--- src/rtl/seg7_scan_decoder_if.sv ---
// Multiplexed 7-segment display bus as seen by the scan decoder, plus the
// decoded frame results it publishes back.
interface seg7_scan_decoder_if;
  logic [6:0] seg_in;
  logic       dig0;
  logic       dig1;
  logic       dig2;
  logic       dig3;
  logic       frame_valid;
  logic [6:0] bottle_count;
  logic [6:0] cork_count;
  logic       frame_err;
  logic       bus_err;
  logic       stale;

  modport master (
    output seg_in, dig0, dig1, dig2, dig3,
    input  frame_valid, bottle_count, cork_count, frame_err, bus_err, stale
  );

  modport slave (
    input  seg_in, dig0, dig1, dig2, dig3,
    output frame_valid, bottle_count, cork_count, frame_err, bus_err, stale
  );
endinterface

--- src/rtl/seg7_scan_decoder.sv ---
// Recovers the four BCD digits from a time-multiplexed 7-segment bus and
// publishes bottle/cork counts once every digit has been captured.
module seg7_scan_decoder #(
  parameter int SETTLE         = 4,
  parameter bit SEG_ACTIVE_LOW = 1'b1,
  parameter int STALE_CYCLES   = 65535
) (
  input logic                clk,
  input logic                rst,
  seg7_scan_decoder_if.slave bus
);

  localparam logic [7:0]  SETTLE_M1 = 8'(SETTLE - 1);
  localparam logic [19:0] STALE_MAX = 20'(STALE_CYCLES);

  // {invalid, value}; anything off-table decodes to 0 and is flagged
  function automatic logic [4:0] decode(input logic [6:0] s);
    case (s)
      7'b0111111: decode = {1'b0, 4'd0};
      7'b0000110: decode = {1'b0, 4'd1};
      7'b1011011: decode = {1'b0, 4'd2};
      7'b1001111: decode = {1'b0, 4'd3};
      7'b1100110: decode = {1'b0, 4'd4};
      7'b1101101: decode = {1'b0, 4'd5};
      7'b1111101: decode = {1'b0, 4'd6};
      7'b0000111: decode = {1'b0, 4'd7};
      7'b1111111: decode = {1'b0, 4'd8};
      7'b1101111: decode = {1'b0, 4'd9};
      default:    decode = {1'b1, 4'd0};
    endcase
  endfunction

  logic [6:0]      r_seg, r_seg_prev;
  logic [3:0]      r_en, r_en_prev;
  logic [7:0]      r_cnt;
  logic [3:0]      r_mask, r_inv;
  logic [3:0][3:0] r_val;
  logic            r_frame_valid, r_frame_err, r_bus_err;
  logic [6:0]      r_bottle, r_cork;
  logic [19:0]     r_stale_cnt;

  logic       w_en_multi, w_en_one, w_same, w_publish;
  logic [7:0] w_cnt_nxt;
  logic [3:0] w_mask_eff, w_cap_vec;
  logic [4:0] w_dec;
  logic [6:0] w_bottle, w_cork;

  always_comb begin
    w_en_multi = |(r_en & (r_en - 4'd1));
    w_en_one   = (r_en != 4'd0) && !w_en_multi;
    w_same     = (r_en == r_en_prev) && (r_seg == r_seg_prev);
    w_cnt_nxt  = 8'd0;
    if (w_en_one && w_same)
      w_cnt_nxt = (r_cnt == 8'hFF) ? r_cnt : r_cnt + 8'd1;
    w_publish  = &r_mask;
    // a publish frees every slot this cycle, so a coincident capture lands in the next frame
    w_mask_eff = w_publish ? 4'd0 : r_mask;
    w_cap_vec  = 4'd0;
    if (w_en_one && (w_cnt_nxt == SETTLE_M1))
      w_cap_vec = r_en & ~w_mask_eff;
    w_dec      = decode(r_seg);
    w_bottle   = {3'b0, r_val[0]} * 7'd10 + {3'b0, r_val[1]};
    w_cork     = {3'b0, r_val[2]} * 7'd10 + {3'b0, r_val[3]};
  end

  always_ff @(posedge clk) begin
    if (rst) begin
      r_seg         <= '0;
      r_seg_prev    <= '0;
      r_en          <= '0;
      r_en_prev     <= '0;
      r_cnt         <= '0;
      r_mask        <= '0;
      r_inv         <= '0;
      r_val         <= '0;
      r_frame_valid <= 1'b0;
      r_frame_err   <= 1'b0;
      r_bus_err     <= 1'b0;
      r_bottle      <= '0;
      r_cork        <= '0;
      r_stale_cnt   <= '0;
    end else begin
      r_seg      <= SEG_ACTIVE_LOW ? ~bus.seg_in : bus.seg_in;
      r_en       <= ~{bus.dig3, bus.dig2, bus.dig1, bus.dig0};
      r_seg_prev <= r_seg;
      r_en_prev  <= r_en;
      r_cnt      <= w_cnt_nxt;
      if (w_en_multi)
        r_bus_err <= 1'b1;

      r_mask <= w_mask_eff | w_cap_vec;
      r_inv  <= (w_publish ? 4'd0 : r_inv) | (w_dec[4] ? w_cap_vec : 4'd0);
      for (int i = 0; i < 4; i++)
        if (w_cap_vec[i]) r_val[i] <= w_dec[3:0];

      r_frame_valid <= w_publish;
      if (w_publish) begin
        r_frame_err <= |r_inv;
        if (!(|r_inv)) begin
          r_bottle <= w_bottle;
          r_cork   <= w_cork;
        end
      end

      if (r_frame_valid)
        r_stale_cnt <= '0;
      else if (r_stale_cnt != STALE_MAX)
        r_stale_cnt <= r_stale_cnt + 20'd1;
    end
  end

  assign bus.frame_valid  = r_frame_valid;
  assign bus.bottle_count = r_bottle;
  assign bus.cork_count   = r_cork;
  assign bus.frame_err    = r_frame_err;
  assign bus.bus_err      = r_bus_err;
  assign bus.stale        = (r_stale_cnt == STALE_MAX);

endmodule

--- src/flat_wrapper.sv ---
// flat-port wrapper written by rule: the top's interface ports become plain ports
module seg7_scan_decoder_flat 
#(
  parameter int SETTLE         = 4,
  parameter bit SEG_ACTIVE_LOW = 1'b1,
  parameter int STALE_CYCLES   = 65535
)
  (clk, rst, bus_seg_in, bus_dig0, bus_dig1, bus_dig2, bus_dig3, bus_frame_valid, bus_bottle_count, bus_cork_count, bus_frame_err, bus_bus_err, bus_stale);
  seg7_scan_decoder_if bus_i ();
  input logic clk;
  input logic rst;
  input wire logic [$bits(bus_i.seg_in)-1:0] bus_seg_in;
  input wire logic [$bits(bus_i.dig0)-1:0] bus_dig0;
  input wire logic [$bits(bus_i.dig1)-1:0] bus_dig1;
  input wire logic [$bits(bus_i.dig2)-1:0] bus_dig2;
  input wire logic [$bits(bus_i.dig3)-1:0] bus_dig3;
  output wire logic [$bits(bus_i.frame_valid)-1:0] bus_frame_valid;
  output wire logic [$bits(bus_i.bottle_count)-1:0] bus_bottle_count;
  output wire logic [$bits(bus_i.cork_count)-1:0] bus_cork_count;
  output wire logic [$bits(bus_i.frame_err)-1:0] bus_frame_err;
  output wire logic [$bits(bus_i.bus_err)-1:0] bus_bus_err;
  output wire logic [$bits(bus_i.stale)-1:0] bus_stale;
  assign bus_i.seg_in = bus_seg_in;
  assign bus_i.dig0 = bus_dig0;
  assign bus_i.dig1 = bus_dig1;
  assign bus_i.dig2 = bus_dig2;
  assign bus_i.dig3 = bus_dig3;
  assign bus_frame_valid = bus_i.frame_valid;
  assign bus_bottle_count = bus_i.bottle_count;
  assign bus_cork_count = bus_i.cork_count;
  assign bus_frame_err = bus_i.frame_err;
  assign bus_bus_err = bus_i.bus_err;
  assign bus_stale = bus_i.stale;
  seg7_scan_decoder #(.SETTLE(SETTLE), .SEG_ACTIVE_LOW(SEG_ACTIVE_LOW), .STALE_CYCLES(STALE_CYCLES)) u_core (.clk(clk), .rst(rst), .bus(bus_i));
endmodule
--- config.mk ---
export PLATFORM = asap7
export DESIGN_NAME = seg7_scan_decoder_flat
export DESIGN_NICKNAME = d
export VERILOG_FILES = /design/src/rtl/seg7_scan_decoder_if.sv /design/src/rtl/seg7_scan_decoder.sv /design/src/flat_wrapper.sv
export SDC_FILE = /design/constraint.sdc
export NUM_CORES = 1
export LEC_CHECK = 0
export ABC_AREA = 1
export BUFFER_PORTS_ARGS = -buffer_cell BUFx4_ASAP7_75t_R
export CORE_ASPECT_RATIO = 0.9
export CORE_MARGIN = 1
export CORE_UTILIZATION = 60
export CORNER = BC
export CTS_CLUSTER_DIAMETER = 40
export CTS_CLUSTER_SIZE = 40
export DETAILED_ROUTE_END_ITERATION = 8
export PLACE_DENSITY = 0.8
export SLEW_MARGIN = 15
export SYNTH_ARGS = -nofsm -noshare
export SYNTH_HDL_FRONTEND = slang
export SYNTH_SLANG_ARGS = --single-unit
--- constraint.sdc ---
# times in ps, capacitances in fF
create_clock -name clk -period 545 [get_ports clk]
set_input_delay 109 -clock clk [delete_from_list [all_inputs] [get_ports clk]]
set_output_delay 109 -clock clk [all_outputs]
set_load 2 [all_outputs]
--- asap7_excerpts/config.mk ---
# Excerpt of asap7/config.mk
# A value set with ?= is a default, which the design's own settings replace.
export DONT_USE_CELLS          = *x1p*_ASAP7* *xp*_ASAP7*
export DONT_USE_CELLS          += SDF* ICG*
export PLACE_DENSITY ?= 0.60
export MIN_ROUTING_LAYER       ?= M2
export MIN_CLK_ROUTING_LAYER   ?= M4
export MAX_ROUTING_LAYER       ?= M7
--- asap7_excerpts/tech.lef ---
# Excerpt of asap7/lef/asap7_tech_1x_201209.lef
LAYER M1
  TYPE ROUTING ;
  DIRECTION VERTICAL ;
  PITCH 0.036 ;
  WIDTH 0.018 ;
END M1
LAYER M2
  TYPE ROUTING ;
  DIRECTION HORIZONTAL ;
  WIDTH 0.018 ;
  PITCH 0.045 0.036 ;
END M2
LAYER M3
  TYPE ROUTING ;
  DIRECTION VERTICAL ;
  PITCH 0.036 ;
  WIDTH 0.018 ;
END M3
LAYER M4
  TYPE ROUTING ;
  DIRECTION HORIZONTAL ;
  PITCH 0.048 ;
  WIDTH 0.024 ;
END M4
LAYER M5
  TYPE ROUTING ;
  DIRECTION VERTICAL ;
  PITCH 0.048 ;
  WIDTH 0.024 ;
END M5
LAYER M6
  TYPE ROUTING ;
  DIRECTION HORIZONTAL ;
  PITCH 0.064 ;
  WIDTH 0.032 ;
END M6
LAYER M7
  TYPE ROUTING ;
  DIRECTION VERTICAL ;
  PITCH 0.064 ;
  WIDTH 0.032 ;
  TYPE ROUTING ;
  DIRECTION VERTICAL ;
END M7
# Excerpt of asap7/lef/asap7sc7p5t_28_R_1x_220121a.lef
SITE asap7sc7p5t
  CLASS CORE ;
  SIZE 0.054 BY 0.270 ;
END asap7sc7p5t
--- asap7_excerpts/setRC.tcl ---
# Excerpt of asap7/setRC.tcl
# kohm/um and fF/um, for estimates until the routed wires are extracted.
set_layer_rc -layer M2 -resistance 4.62311E-02 -capacitance 1.84542E-01
set_layer_rc -layer M3 -resistance 3.63251E-02 -capacitance 1.53955E-01
set_layer_rc -layer M4 -resistance 2.03083E-02 -capacitance 1.89434E-01
set_layer_rc -layer M5 -resistance 1.93005E-02 -capacitance 1.71593E-01
set_layer_rc -layer M6 -resistance 1.18619E-02 -capacitance 1.76146E-01
set_layer_rc -layer M7 -resistance 1.25311E-02 -capacitance 1.47030E-01
set_wire_rc -signal -resistance 3.23151E-02 -capacitance 1.73323E-01
set_wire_rc -clock -resistance 5.13971E-02 -capacitance 1.44549E-01
--- asap7_excerpts/cells.lib ---
/* Excerpt of the cell library that the flow read, with its values unchanged. Cells: for some kinds
   of gate, the type with the most total area after synthesis of the first run. Some cells of the
   worst setup path after synthesis of the first run are included. Delay tables are given for some
   arcs of that path, cut to the rows and columns near its slews and loads. Units and nominal
   conditions, the same in each file, are given once. Everything else is left out. */
/* asap7/lib/NLDM/asap7sc7p5t_AO_RVT_FF_nldm_211120.lib.gz */
library (asap7sc7p5t_AO_RVT_FF_nldm_211120) {
  delay_model : table_lookup;
  capacitive_load_unit (1,ff);
  leakage_power_unit : "1pW";
  time_unit : "1ps";
  voltage_unit : "1V";
  nom_temperature : 0;
  nom_voltage : 0.77;
  operating_conditions (PVT_0P77V_0C) {
    process : 1;
    temperature : 0;
    voltage : 0.77;
  }
  cell (AOI21x1_ASAP7_75t_R) {
    area : 0.11664;
    leakage_power () {
      value : 80.7926;
    }
    pin (Y) {
      direction : output;
      function : "(!A1 * !B) + (!A2 * !B)";
    }
    pin (A1) {
      direction : input;
      capacitance : 1.23979;
    }
    pin (A2) {
      direction : input;
      capacitance : 1.08977;
    }
    pin (B) {
      direction : input;
      capacitance : 1.24162;
    }
  }
}
/* asap7/lib/NLDM/asap7sc7p5t_INVBUF_RVT_FF_nldm_220122.lib.gz */
library (asap7sc7p5t_INVBUF_RVT_FF_nldm_211120) {
  lu_table_template (delay_template_7x7_x1) {
    variable_1 : input_net_transition;
    variable_2 : total_output_net_capacitance;
  }
  cell (INVx1_ASAP7_75t_R) {
    area : 0.04374;
    pin (Y) {
      direction : output;
      function : "!A";
      timing () {
        related_pin : "A";
        timing_sense : negative_unate;
        timing_type : combinational;
        cell_fall (delay_template_7x7_x1) {
          index_1 ("20, 40");
          index_2 ("0.72, 1.44, 2.88");
          values ( \
            "7.4414, 10.1602, 14.3589", \
            "9.35102, 13.0167, 18.6943" \
          );
        }
      }
    }
    pin (A) {
      direction : input;
      capacitance : 0.683716;
    }
  }
}
/* asap7/lib/NLDM/asap7sc7p5t_SIMPLE_RVT_FF_nldm_211120.lib.gz */
library (asap7sc7p5t_SIMPLE_RVT_FF_nldm_250407) {
  lu_table_template (delay_template_7x7) {
    variable_1 : input_net_transition;
    variable_2 : total_output_net_capacitance;
  }
  cell (NAND2x1_ASAP7_75t_R) {
    area : 0.08748;
    pin (Y) {
      direction : output;
      function : "(!A) + (!B)";
      timing () {
        related_pin : "B";
        timing_sense : negative_unate;
        timing_type : combinational;
        cell_rise (delay_template_7x7) {
          index_1 ("10, 20, 40");
          index_2 ("1.44, 2.88, 5.76");
          values ( \
            "9.91639, 13.8902, 21.6295", \
            "12.84, 17.2648, 25.0184", \
            "16.99, 22.7989, 31.8865" \
          );
        }
      }
    }
    pin (A) {
      direction : input;
      capacitance : 1.07898;
    }
    pin (B) {
      direction : input;
      capacitance : 1.08055;
    }
  }
  cell (NAND2x2_ASAP7_75t_R) {
    area : 0.1458;
    pin (Y) {
      direction : output;
      function : "(!A) + (!B)";
      timing () {
        related_pin : "B";
        timing_sense : negative_unate;
        timing_type : combinational;
        cell_rise (delay_template_7x7) {
          index_1 ("10, 20, 40");
          index_2 ("2.88, 5.76");
          values ( \
            "10.0419, 14.0515", \
            "12.9648, 17.418", \
            "17.103, 22.9483" \
          );
        }
      }
    }
    pin (A) {
      direction : input;
      capacitance : 2.09909;
    }
    pin (B) {
      direction : input;
      capacitance : 2.22176;
    }
  }
  cell (NAND3x2_ASAP7_75t_R) {
    area : 0.2916;
    pin (Y) {
      direction : output;
      function : "(!A) + (!B) + (!C)";
      timing () {
        related_pin : "A";
        timing_sense : negative_unate;
        timing_type : combinational;
        cell_rise (delay_template_7x7) {
          index_1 ("10, 20, 40");
          index_2 ("1.44, 2.88, 5.76, 11.52, 23.04");
          values ( \
            "8.98486, 11.1313, 15.2641, 23.216, 38.7518", \
            "11.4915, 14.1875, 18.5609, 26.5269, 42.152", \
            "15.1197, 18.5901, 24.2868, 33.3329, 49.006" \
          );
        }
      }
    }
    pin (A) {
      direction : input;
      capacitance : 2.8911;
    }
    pin (B) {
      direction : input;
      capacitance : 2.82094;
    }
    pin (C) {
      direction : input;
      capacitance : 2.6173;
    }
  }
  cell (NOR2x1_ASAP7_75t_R) {
    area : 0.08748;
    cell_leakage_power : 45.8729;
    leakage_power () {
      value : 45.8729;
    }
    pin (Y) {
      direction : output;
      function : "(!A * !B)";
    }
    pin (A) {
      direction : input;
      capacitance : 1.08944;
    }
    pin (B) {
      direction : input;
      capacitance : 1.10419;
    }
  }
  cell (NOR2x2_ASAP7_75t_R) {
    area : 0.1458;
    pin (Y) {
      direction : output;
      function : "(!A * !B)";
      timing () {
        related_pin : "A";
        timing_sense : negative_unate;
        timing_type : combinational;
        cell_fall (delay_template_7x7) {
          index_1 ("20, 40, 80");
          index_2 ("5.76, 11.52, 23.04");
          values ( \
            "16.8879, 23.7455, 37.2477", \
            "21.8272, 29.9906, 43.7167", \
            "28.4557, 39.1611, 55.9979" \
          );
        }
      }
    }
    pin (A) {
      direction : input;
      capacitance : 2.10831;
    }
    pin (B) {
      direction : input;
      capacitance : 2.22658;
    }
  }
  cell (OR3x2_ASAP7_75t_R) {
    area : 0.10206;
    pin (Y) {
      direction : output;
      function : "(A) + (B) + (C)";
      timing () {
        related_pin : "A";
        timing_sense : positive_unate;
        timing_type : combinational;
        cell_rise (delay_template_7x7) {
          index_1 ("10, 20");
          index_2 ("2.88, 5.76");
          values ( \
            "15.3376, 19.3755", \
            "17.8274, 21.8826" \
          );
        }
      }
    }
    pin (A) {
      direction : input;
      capacitance : 0.654571;
    }
    pin (B) {
      direction : input;
      capacitance : 0.613134;
    }
    pin (C) {
      direction : input;
      capacitance : 0.643408;
    }
  }
  cell (XOR2x2_ASAP7_75t_R) {
    area : 0.16038;
    cell_leakage_power : 157.72;
    leakage_power () {
      value : 157.72;
    }
    pin (Y) {
      direction : output;
      function : "(A * !B) + (!A * B)";
    }
    pin (A) {
      direction : input;
      capacitance : 0.995826;
    }
    pin (B) {
      direction : input;
      capacitance : 1.08174;
    }
  }
}
/* asap7/lib/NLDM/asap7sc7p5t_SEQ_RVT_FF_nldm_220123.lib */
library (asap7sc7p5t_SEQ_RVT_FF_nldm_220123) {
  lu_table_template (delay_template_7x7) {
    variable_1 : input_net_transition;
    variable_2 : total_output_net_capacitance;
  }
  cell (DFFHQNx1_ASAP7_75t_R) {
    area : 0.2916;
    leakage_power () {
      value : 150.698;
    }
    pin (QN) {
      direction : output;
      function : "IQN";
      timing () {
        related_pin : "CLK";
        timing_sense : non_unate;
        timing_type : rising_edge;
        cell_rise (delay_template_7x7) {
          index_1 ("5, 10");
          index_2 ("2.88, 5.76");
          values ( \
            "42.5329, 51.6495", \
            "44.0722, 53.2093" \
          );
        }
      }
    }
    pin (CLK) {
      direction : input;
      capacitance : 0.52201;
    }
    pin (D) {
      direction : input;
      capacitance : 0.62135;
    }
    ff (IQN,IQNN) {
      clocked_on : "CLK";
      next_state : "!D";
    }
  }
}
### Use of the excerpt's cells after synthesis of the first run

Cells by type
* DFFHQNx1: number 91, area 26.536 µm²
* AOI21x1: number 48, area 5.599 µm²
* NOR2x1: number 58, area 5.074 µm²
* XOR2x2: number 29, area 4.651 µm²
* INVx1: number 98, area 4.287 µm²
* NAND2x1: number 37, area 3.237 µm²
* NOR2x2: number 12, area 1.750 µm²
* NAND2x2: number 10, area 1.458 µm²
* NAND3x2: number 3, area 0.875 µm²
* OR3x2: number 1, area 0.102 µm²
* other types (28): number 175, area 21.447 µm²
* all cells: number 562, area 75.014 µm²

### Slew, load and delay along the worst setup path after synthesis of the first run

Ideal clock, no wire load.

* path kind: flip-flop to output port
* launch clock arrival: 0.0 ps

Arc by arc
* DFFHQNx1: arc CLK to QN, edges rise to rise, input transition 0.0 ps, output load 3.80 fF, cell delay 43.9 ps, arrival at the output 43.9 ps
* NOR2x2: arc A to Y, edges rise to fall, input transition 31.0 ps, output load 6.18 fF, cell delay 20.2 ps, arrival at the output 64.1 ps
* NAND3x2: arc A to Y, edges fall to rise, input transition 24.3 ps, output load 4.35 fF, cell delay 17.5 ps, arrival at the output 81.6 ps
* NOR2x2: arc B to Y, edges rise to fall, input transition 25.1 ps, output load 2.08 fF, cell delay 10.8 ps, arrival at the output 92.3 ps
* NAND2x1: arc B to Y, edges fall to rise, input transition 11.8 ps, output load 2.12 fF, cell delay 12.4 ps, arrival at the output 104.7 ps
* NOR2x1: arc B to Y, edges rise to fall, input transition 18.1 ps, output load 3.22 fF, cell delay 15.8 ps, arrival at the output 120.5 ps
* NAND2x2: arc B to Y, edges fall to rise, input transition 22.5 ps, output load 4.00 fF, cell delay 15.3 ps, arrival at the output 135.8 ps
* OR3x2: arc A to Y, edges rise to rise, input transition 18.4 ps, output load 3.33 fF, cell delay 18.1 ps, arrival at the output 153.9 ps
* NOR2x2: arc B to Y, edges rise to fall, input transition 13.0 ps, output load 4.31 fF, cell delay 11.8 ps, arrival at the output 165.6 ps
* NAND3x2: arc A to Y, edges fall to rise, input transition 20.0 ps, output load 8.55 fF, cell delay 22.4 ps, arrival at the output 188.1 ps
* INVx1: arc A to Y, edges rise to fall, input transition 38.2 ps, output load 2.00 fF, cell delay 14.9 ps, arrival at the output 203.0 ps

* data arrival time: 203.0 ps
* data required time: 436.0 ps
* path slack: 233.0 ps

==> run_results.csv, run 1 <==
group,metric,value,unit
timing,slew_viol_final,0,
drt,remaining_drc_errors,0,
drt,wl_per_cell,1.49,um
logic_synthesis,synth_seq_cells,91,
drt,postRouteAntennaNets,0,
timing,clock-skew-final,3.27,ps
logic_synthesis,ys_seq_area_frac,0.354,
critical_path,cp.arrival,300,ps
logic_synthesis,synth_top_area_frac,0.354,
critical_path,critPathMaxFanout,17,
critical_path,r2r_start,"u_core.r_seg[4]",
drt,m3_length,501,um
critical_path,endpoint,"bus_stale",
finish,seq_area,26.5,um^2
clocking,clock_latency,49,ps
critical_path,r2r_end,"u_core.r_val[3]",
status,outcome,"completed",
logic_synthesis,syn_inst,562,
die,die_h,12.6,um
power_and_ir_drop,cellPowerDensity,6190,nW/um^2
clocking,cts_buffer_depth,2,
finish,area_delta_synth_final,7.23,%
min_path,worstHoldPathType,"reg -> reg",
timing,timing.fmax,2450,MHz
finish,finish.utilization,0.669,
timing,setup_tns,0,ps
global_routing,grt_pass1_wl,1740,um
place,dp_hpwl,777,um
power_and_ir_drop,p_leak,51.4,nW
logic_synthesis,synth.cell_area,75.0,um^2
drt,wirelength,990,um
critical_path,rr_worst_depth,10,
clocking,postCtsSetupBuffers,0,
finish,multi_input_area,41.8,um^2
logic_synthesis,yosysUniqueCellTypes,38,
critical_path,cp-end-kind,"output port",
logic_synthesis,synth_fp_nets,579,
timing,max_slew_margin,0.465,
timing,rsz0062_at_grt,"false",
die,die-width,13.8,um
finish,diodes,0,
finish,fillers,611,
job,cap_violations,0,
drt,highest_layer,"M5",
die,initial_core_util,0.624,
logic_synthesis,ys_warn_count,1,
drt,wl_m2,414,um
die,core_area,120,um^2
global_routing,grt_max_degree,51,
global_routing,grt_pass1_vias,4121,
finish,drive_gt1_frac,0.244,
timing,fin_crit,409,ps
drt,drt_iter0_drc,72,
clocking,clk_pin_slew,20,ps
clocking,numCtsBuffers,9,
critical_path,required,436,ps
clocking,h-tree-depth,3,
timing,tightest_slew,171,ps
logic_synthesis,synthTopCellsByArea,"DFFHQNx1 35%, AOI21x1 7.5%, NOR2x1 6.8%",
critical_path,cp-start-kind,"flip-flop",
clocking,cts_tree,"built",
logic_synthesis,yosysTopAreaCell,"DFFHQNx1",
critical_path,critPathKind,"reg -> out",
drt,dr.pass1.iters,4,
die,pin_count,31,
global_routing,grt.total_usage,0.0744,
place,port_buffers,30,
clocking,clock-sinks,91,
finish,final_cell_mix,"98 x INVx1, 91 x DFFHQNx1, 58 x NOR2x1, 48 x AOI21x1, 39 x BUFx4",
critical_path,rrSetupSlack,284,ps
drt,wl_m4,57,um
die,die-area,174,um^2
timing,fin_crit_sh,0.750,
clocking,ctsResizeCount,0,
drt,viasPerCell,6.28,
power_and_ir_drop,vdd_drop_max,1.82,mV
critical_path,cp-startpoint,"u_core.r_stale_cnt[2]",
logic_synthesis,avgSynthCellArea,0.133,um^2
power_and_ir_drop,total_power,0.498,mW
drt,vias,4185,
finish,layout.nets,602,
global_routing,gr-total-overflow,0,
timing,hold_viol,0,
timing,setup-violations-final,0,
clocking,clockRootBuffer,"BUFx4",
finish,final_common_cell,"INVx1",
place,finalWeightedCongestion,0.536,
die,core.rowCount,38,
clocking,cts_hold_buffers,0,
==> routing by layer <==
layer / global-route usage / up-vias
M1: - / 1794
M2: 0.165 / 2256
M3: 0.150 / 113
M4: 0.0310 / 22
M5: 0.0165 / 0
M6: 0 / 0
M7: 0 / -
==> through the flow <==
step | cell area (um^2) | hold WS (ps) | setup WS [ps] | cells
2_1_floorplan | 75.0 | 41.7 | 233 | 562
3_3_place_gp | 78.1 | 42.7 | 195 | 650
3_5_place_dp | 78.1 | 43.0 | 189 | 650
4_1_cts | 80.4 | 43.2 | 133 | 666
5_1_grt | 80.4 | 43.7 | 119 | 666
6_report | 80.4 | 43.3 | 136 | 666
==> worst min path at each step <==
stage	startpoint	to	slack, ps	cells past startpoint
global route	u_core.bus.cork_count[4]	u_core.bus.cork_count[4]	44	2
global placement	u_core.bus.cork_count[3]	u_core.bus.cork_count[3]	43	2
floorplan	u_core.r_val[4]	u_core.r_val[4]	42	3
finish	u_core.bus.bottle_count[5]	u_core.bus.bottle_count[5]	43	2
CTS	u_core.bus.cork_count[4]	u_core.bus.cork_count[4]	43	2
detailed placement	u_core.bus.cork_count[4]	u_core.bus.cork_count[4]	43	2
==> cell families after synthesis <==
group | Yosys count | synth area share
buf+inv | 119 | 0.0884
compound gates | 101 | 0.155
flops | 91 | 0.354
xor+xnor | 44 | 0.0952
simple gates | 203 | 0.296
fa+ha+maj | 4 | 0.0109
==> flip-flops by register name (all words and copies together) (netlist names) <==
name and cells:
u_core.r_en_prev 4, u_core.bus.frame_valid 1, u_core.r_stale_cnt 20, u_core.bus.bus_err 1, u_core.r_val 16, u_core.r_inv 4
u_core.r_en 4, u_core.bus.cork_count 7, u_core.r_seg_prev 7, u_core.r_mask 4, u_core.r_cnt 8, u_core.bus.frame_err 1
u_core.r_seg 7, u_core.bus.bottle_count 7
==> report_power, final <==
| group | leakage [nW] | switching (mW) | internal, mW |
|---|---|---|---|
| clock | 2.02 | 0.0900 | 0.104 |
| combinational | 34.5 | 0.0256 | 0.0184 |
| sequential | 14.9 | 0.00617 | 0.253 |
| total | 51.4 | 0.122 | 0.376 |
==> synthesized netlist by cell type (all sizes together) <==
cell type / n
INV: 101
DFFHQN: 91
NOR2: 70
AOI21: 48
NAND2: 47
NAND3: 30
XOR2: 30
OAI21: 23
BUF: 18
AND2: 17
AND3: 17
XNOR2: 14
AO21: 10
AO32: 8
OR2: 8
AO22: 6
OR4: 6
FA: 4
OA21: 3
AND4: 2
NOR3: 2
OR3: 2
AND5: 1
AOI211: 1
AOI22: 1
OAI22: 1
OR5: 1
==> critical path, cell delays in order (launching register included) <==
cell      delay, ps
DFFHQNx1         48
NOR2x1           21
NAND3x2          22
NOR2x2           11
NAND2x1          13
NOR2x1           16
NAND2x2          16
OR3x2            18
NOR2x2           12
NAND3x2          36
INVx1            11
BUFx4            22
==> final cells by class <==
class,instances,area share
repair buffers,30,0.0381
clock buffers,13,0.0256
inverters,101,0.0555
multi-input cells,352,0.520
flip-flops and latches,91,0.330
well taps,76,0.0276
clock inverters,3,0.00326
(Power assumes the default switching activity.)
==> run 2, diff against run 1 <==
==> constraint.sdc (replaced) <==
# times in ps, capacitances in fF
create_clock -name clk -period 400 [get_ports clk]
set_input_delay 80 -clock clk [delete_from_list [all_inputs] [get_ports clk]]
set_output_delay 80 -clock clk [all_outputs]
set_load 2 [all_outputs]
==> run 2 against run 1 <==
Net effect:
- sequential share of layout area about the same
- combinational power up 36%
- register-to-register slack worse by 150 ps
- routed wire length down 1.6%
- clock-buffer cell count up 2
==> run_results.csv, run 2 (synthesized netlist as in run 1, its figures left out) <==
group,metric,value,unit
status,outcome,"completed",
timing,setup-violations-final,0,
critical_path,critPathMaxFanout,5,
drt,wl_per_cell,1.46,um
power_and_ir_drop,vdd_drop_max,2.51,mV
clocking,cts_hold_buffers,0,
drt,remaining_drc_errors,0,
global_routing,gr-total-overflow,0,
power_and_ir_drop,switching_share,0.239,
finish,area_delta_synth_final,7.25,%
critical_path,r2r_end,"u_core.r_val[4]",
finish,final_common_cell,"INVx1",
die,die_h,12.6,um
timing,clock-skew-final,3.18,ps
critical_path,cp.arrival,266,ps
critical_path,r2r_start,"u_core.r_seg[4]",
finish,diodes,0,
min_path,min_to,"u_core.r_seg[5]",
critical_path,required,320,ps
timing,max_slew_margin,0.449,
global_routing,grt_pass1_vias,4173,
place,port_buffers,30,
clocking,h-tree-depth,3,
die,die-width,13.8,um
timing,timing.fmax,2890,MHz
finish,drive_gt1_frac,0.245,
die,die-area,174,um^2
job,cap_violations,0,
drt,m3_length,493,um
power_and_ir_drop,power_frac_seq,0.528,
clocking,ctsResizeCount,0,
min_path,min_from,"bus_seg_in[5]",
power_and_ir_drop,cellPowerDensity,8330,nW/um^2
timing,hold_viol,0,
finish,reg_top3,"u_core.r_stale_cnt (20), u_core.r_val (16), u_core.r_cnt (8)",
clocking,cts_buffer_depth,2,
drt,wirelength,974,um
power_and_ir_drop,p_leak,51.4,nW
clocking,clockRootBuffer,"BUFx4",
finish,layout.nets,603,
place,dp_hpwl,764,um
drt,vias,4239,
die,core.rowCount,38,
min_path,hold-path-cell-count,2,
timing,slew_viol_final,0,
power_and_ir_drop,power_frac_clock,0.382,
timing,tightest_slew,176,ps
clocking,postCtsSetupBuffers,0,
clocking,cts_tree,"built",
power_and_ir_drop,p_int,0.510,mW
global_routing,grt.total_usage,0.0744,
clocking,numCtsBuffers,9,
finish,regMostFlops,"u_core.r_stale_cnt",
clocking,clock_latency,49,ps
drt,viasPerCell,6.36,
timing,fin_crit_sh,0.865,
drt,postRouteAntennaNets,0,
place,finalWeightedCongestion,0.541,
power_and_ir_drop,total_power,0.670,mW
clocking,clock-sinks,91,
drt,wl_m2,407,um
finish,final_cell_mix,"98 x INVx1, 91 x DFFHQNx1, 58 x NOR2x1, 48 x AOI21x1, 39 x BUFx4",
timing,fin_crit,346,ps
drt,dr.pass1.iters,3,
min_path,worstHoldPathType,"in -> reg",
global_routing,grt_pass1_wl,1750,um
drt,wl_m4,54,um
die,core_area,120,um^2
global_routing,grt_max_degree,51,
critical_path,critPathKind,"reg -> out",
critical_path,cp-start-kind,"flip-flop",
die,pin_count,31,
die,initial_core_util,0.624,
critical_path,rrSetupSlack,138,ps
timing,setup_tns,0,ps
power_and_ir_drop,comb_power_share,0.090,
clocking,clk_pin_slew,20,ps
critical_path,rr_worst_depth,10,
power_and_ir_drop,switchingPower,0.160,mW
finish,largest_reg_flops,20,
critical_path,cp-end-kind,"output port",
timing,rsz0062_at_grt,"false",
drt,drt_iter0_drc,53,
-- run 2: power groups by stage --
stage,clock network [mW],registers (mW),logic [mW]
after floorplan,0,0.363,0.0582
after global placement,0,0.367,0.0592
after detailed placement,0,0.367,0.0600
after CTS,0.260,0.354,0.0602
after global routing,0.271,0.354,0.0626
final,0.256,0.354,0.0601
-- run 2: final cells by class --
class,count,area [um^2]
Tap cell,76,2.22
Sequential cell,91,26.5
Clock buffer,15,2.17
Fill cell,604,39.8
Clock inverter,1,0.0729
Multi-Input combinational cell,352,41.8
Timing Repair Buffer,31,3.15
Inverter,101,4.46
-- run 2: how the worst max path moves through the flow --
stage	from	to	slack, ps	depth (start not counted)
floorplan	u_core.r_stale_cnt[0]	bus_stale	117	10
CTS	u_core.r_stale_cnt[0]	bus_stale	53	11
global route	u_core.r_stale_cnt[0]	bus_stale	40	11
detailed placement	rst	u_core.r_stale_cnt[18]	105	4
finish	u_core.r_stale_cnt[0]	bus_stale	54	11
global placement	u_core.r_stale_cnt[0]	bus_stale	112	11
-- run 2: through the flow --
| step | instance area (um^2) | utilization | std cells | hold WS [ps] | setup slack [ps] |
|---|---|---|---|---|---|
| CTS | 80.5 | 0.669 | 667 | 36.9 | 52.7 |
| global route | 80.5 | 0.669 | 667 | 34.4 | 40.5 |
| floorplan | 75.0 | - | 562 | 41.7 | 117 |
| global placement | 78.2 | 0.650 | 651 | 42.8 | 112 |
| finish | 80.5 | 0.669 | 667 | 38.3 | 54.2 |
| detailed placement | 78.2 | 0.650 | 651 | 42.8 | 105 |
-- run 2: critical path: stages, from the launching register on --
cell and delay, ps:
DFFHQNx1 51, NOR2x2 21, NAND3x2 18, NOR2x2 11, NAND2x1 13, NOR2x1 16
NAND2x2 16, OR3x2 18, NOR2x2 12, NAND3x2 12, INVx1 7, BUFx4 19
-- run 2: per-layer routing --
metal | GRT usage | vias up | part of all wire
M3 | 0.152 | 116 | 0.51
M6 | 0 | 0 | 0
M4 | 0.0298 | 22 | 0.055
M7 | 0 | - | 0
M2 | 0.162 | 2306 | 0.42
M1 | - | 1795 | -
M5 | 0.0179 | 0 | 0.020
==> run 3, diff against run 2 <==
--- a/config.mk
+++ b/config.mk
@@ -7,14 +7,16 @@
 export LEC_CHECK = 0
 export ABC_AREA = 1
 export BUFFER_PORTS_ARGS = -buffer_cell BUFx4_ASAP7_75t_R
+export CELL_PAD_IN_SITES_DETAIL_PLACEMENT = 2
+export CELL_PAD_IN_SITES_GLOBAL_PLACEMENT = 2
 export CORE_ASPECT_RATIO = 0.9
-export CORE_MARGIN = 1
-export CORE_UTILIZATION = 60
+export CORE_MARGIN = 2.5
+export CORE_UTILIZATION = 41
 export CORNER = BC
 export CTS_CLUSTER_DIAMETER = 40
 export CTS_CLUSTER_SIZE = 40
 export DETAILED_ROUTE_END_ITERATION = 8
-export PLACE_DENSITY = 0.8
+export PLACE_DENSITY_LB_ADDON = 0.1
 export SLEW_MARGIN = 15
 export SYNTH_ARGS = -nofsm -noshare
 export SYNTH_HDL_FRONTEND = slang
==> run 3 against run 2 <==
Net effect:
- setup slack got worse by 2.3 ps
- final cell count increased by 2.5%
- clock power increased by 25%
- sequential power about the same
- clock-buffer cell count unchanged
- non-clock buffer count increased by 1
- power increased by 9.8%
- maximum frequency decreased by 0.65%
- largest cell class unchanged
==> run_results.csv, run 3 (synthesized netlist as in run 1, its figures left out) <==
group,metric,value,unit
finish,final_cell_mix,"98 x INVx1, 91 x DFFHQNx1, 58 x NOR2x1, 48 x AOI21x1, 39 x BUFx4",
critical_path,critPathMaxFanout,5,
min_path,worstHoldPathType,"in -> reg",
finish,final_common_cell,"INVx1",
clocking,h-tree-depth,3,
place,dp_hpwl,975,um
power_and_ir_drop,vdd_drop_max,3.39,mV
critical_path,critical-path-top-delay-family,"simple AND/OR/NAND/NOR gates",
clocking,cts_buffer_depth,2,
timing,rsz0062_at_grt,"false",
critical_path,crit_path_frequent_cell,"NOR2x2",
die,die-area,343,um^2
clocking,clk_pin_slew,21,ps
clocking,clockRootBuffer,"BUFx4",
critical_path,crit_cells,11,
critical_path,cp-end-kind,"output port",
drt,drt_iter0_drc,82,
critical_path,crit_chain,"NOR2x2 -> NAND3x2 -> NOR2x2 -> NAND2x1 -> NOR2x1 -> NAND2x2 -> OR3x2 -> NOR2x2 -> NAND3x2 -> INVx1 -> BUFx4",
global_routing,grt.total_usage,0.0454,
power_and_ir_drop,cellPowerDensity,9000,nW/um^2
critical_path,r2r_end,"u_core.r_val[4]",
critical_path,r2r_start,"u_core.r_seg[4]",
finish,drive_gt1_frac,0.247,
die,core.rowCount,46,
finish,diodes,0,
place,dp_slack,106,ps
timing,setup-violations-final,0,
critical_path,cp-startpoint,"u_core.r_stale_cnt[0]",
clocking,postCtsSetupBuffers,0,
drt,wirelength,1210,um
timing,timing.fmax,2870,MHz
finish,layout.nets,604,
timing,slew_viol_final,0,
drt,remaining_drc_errors,0,
finish,regMostFlops,"u_core.r_stale_cnt",
power_and_ir_drop,p_leak,52.3,nW
timing,setup_tns,0,ps
clocking,clock-sinks,91,
timing,clock-skew-final,3.71,ps
drt,vias,4171,
critical_path,required,320,ps
timing,holdWs,37.4,ps
critical_path,rrSetupSlack,134,ps
drt,viasPerCell,6.10,
finish,area_delta_synth_final,8.88,%
critical_path,critPathMaxStageDelay,51,ps
place,port_buffers,30,
die,die_h,17.8,um
critical_path,rr_worst_depth,10,
drt,postRouteAntennaNets,0,
timing,fin_crit_sh,0.870,
global_routing,grt_pass1_vias,4397,
critical_path,endpoint,"bus_stale",
die,core_area,176,um^2
job,cap_violations,0,
timing,tightest_slew,175,ps
die,initial_core_util,0.425,
timing,max_slew_margin,0.452,
drt,dr.pass1.iters,4,
critical_path,crit_slowest_cell,"DFFHQNx1",
place,finalWeightedCongestion,0.518,
clocking,numCtsBuffers,9,
die,die-width,19.3,um
clocking,ctsResizeCount,0,
timing,hold_viol,0,
finish,layout.cells.non_filler,684,
finish,seq_area,26.5,um^2
die,pin_count,31,
finish,fillers,1094,
critical_path,critPathBufInv,2,
global_routing,grt_max_degree,36,
finish,largest_reg_flops,20,
critical_path,cp-start-kind,"flip-flop",
timing,worst_slack,51.9,ps
global_routing,gr-total-overflow,0,
finish,multi_input_area,41.8,um^2
clocking,cts_tree,"built",
clocking,clock_latency,50,ps
drt,wl_per_cell,1.76,um
clocking,cts_hold_buffers,0,
global_routing,grt_pass1_wl,2060,um
finish,reg_top3,"u_core.r_stale_cnt (20), u_core.r_val (16), u_core.r_cnt (8)",
place,place_inst,668,
timing,fin_crit,348,ps
critical_path,cp.arrival,268,ps
status,outcome,"completed",
critical_path,critPathKind,"reg -> out",
## run 3: metrics by stage
stage          area, um^2  power [mW]  utilization
6_report             81.7       0.735        0.463
5_1_grt              81.7       0.753        0.463
4_1_cts              81.7       0.742        0.463
3_5_place_dp         78.8       0.428        0.447
3_3_place_gp         78.8       0.428        0.447
2_1_floorplan        75.0       0.422            -
## run 3: report_power, final
part	switching (mW)	internal [mW]	total, mW
combinational	0.0353	0.0251	0.0604
sequential	0.00849	0.345	0.353
clock	0.127	0.195	0.321
total	0.171	0.565	0.735
## run 3: worst min path at each step
| stage | end | startpoint | cells past startpoint | slack [ps] |
|---|---|---|---|---|
| CTS | u_core.r_seg[4] | bus_seg_in[4] | 2 | 35 |
| global route | u_core.r_seg[4] | bus_seg_in[4] | 2 | 33 |
| floorplan | u_core.r_val[4] | u_core.r_val[4] | 3 | 42 |
| detailed placement | u_core.bus.bottle_count[4] | u_core.bus.bottle_count[4] | 2 | 43 |
| global placement | u_core.bus.bottle_count[5] | u_core.bus.bottle_count[5] | 2 | 43 |
| finish | u_core.r_seg[4] | bus_seg_in[4] | 2 | 37 |
## run 3: per-layer routing
layer	wire length, um	part of all wire	GRT usage
M2	539	0.45	0.101
M3	586	0.49	0.0892
M4	56	0.046	0.0178
M5	24	0.020	0.0127
M6	0	0	0
M7	0	0	0
## run 3: layout make-up
class / count / area share
clock buffer: 15 / 0.0345
sequential: 91 / 0.325
inverter: 101 / 0.0546
timing repair buffer: 32 / 0.0396
tap: 92 / 0.0328
multi-input combinational: 352 / 0.512
clock inverter: 1 / 0.00125
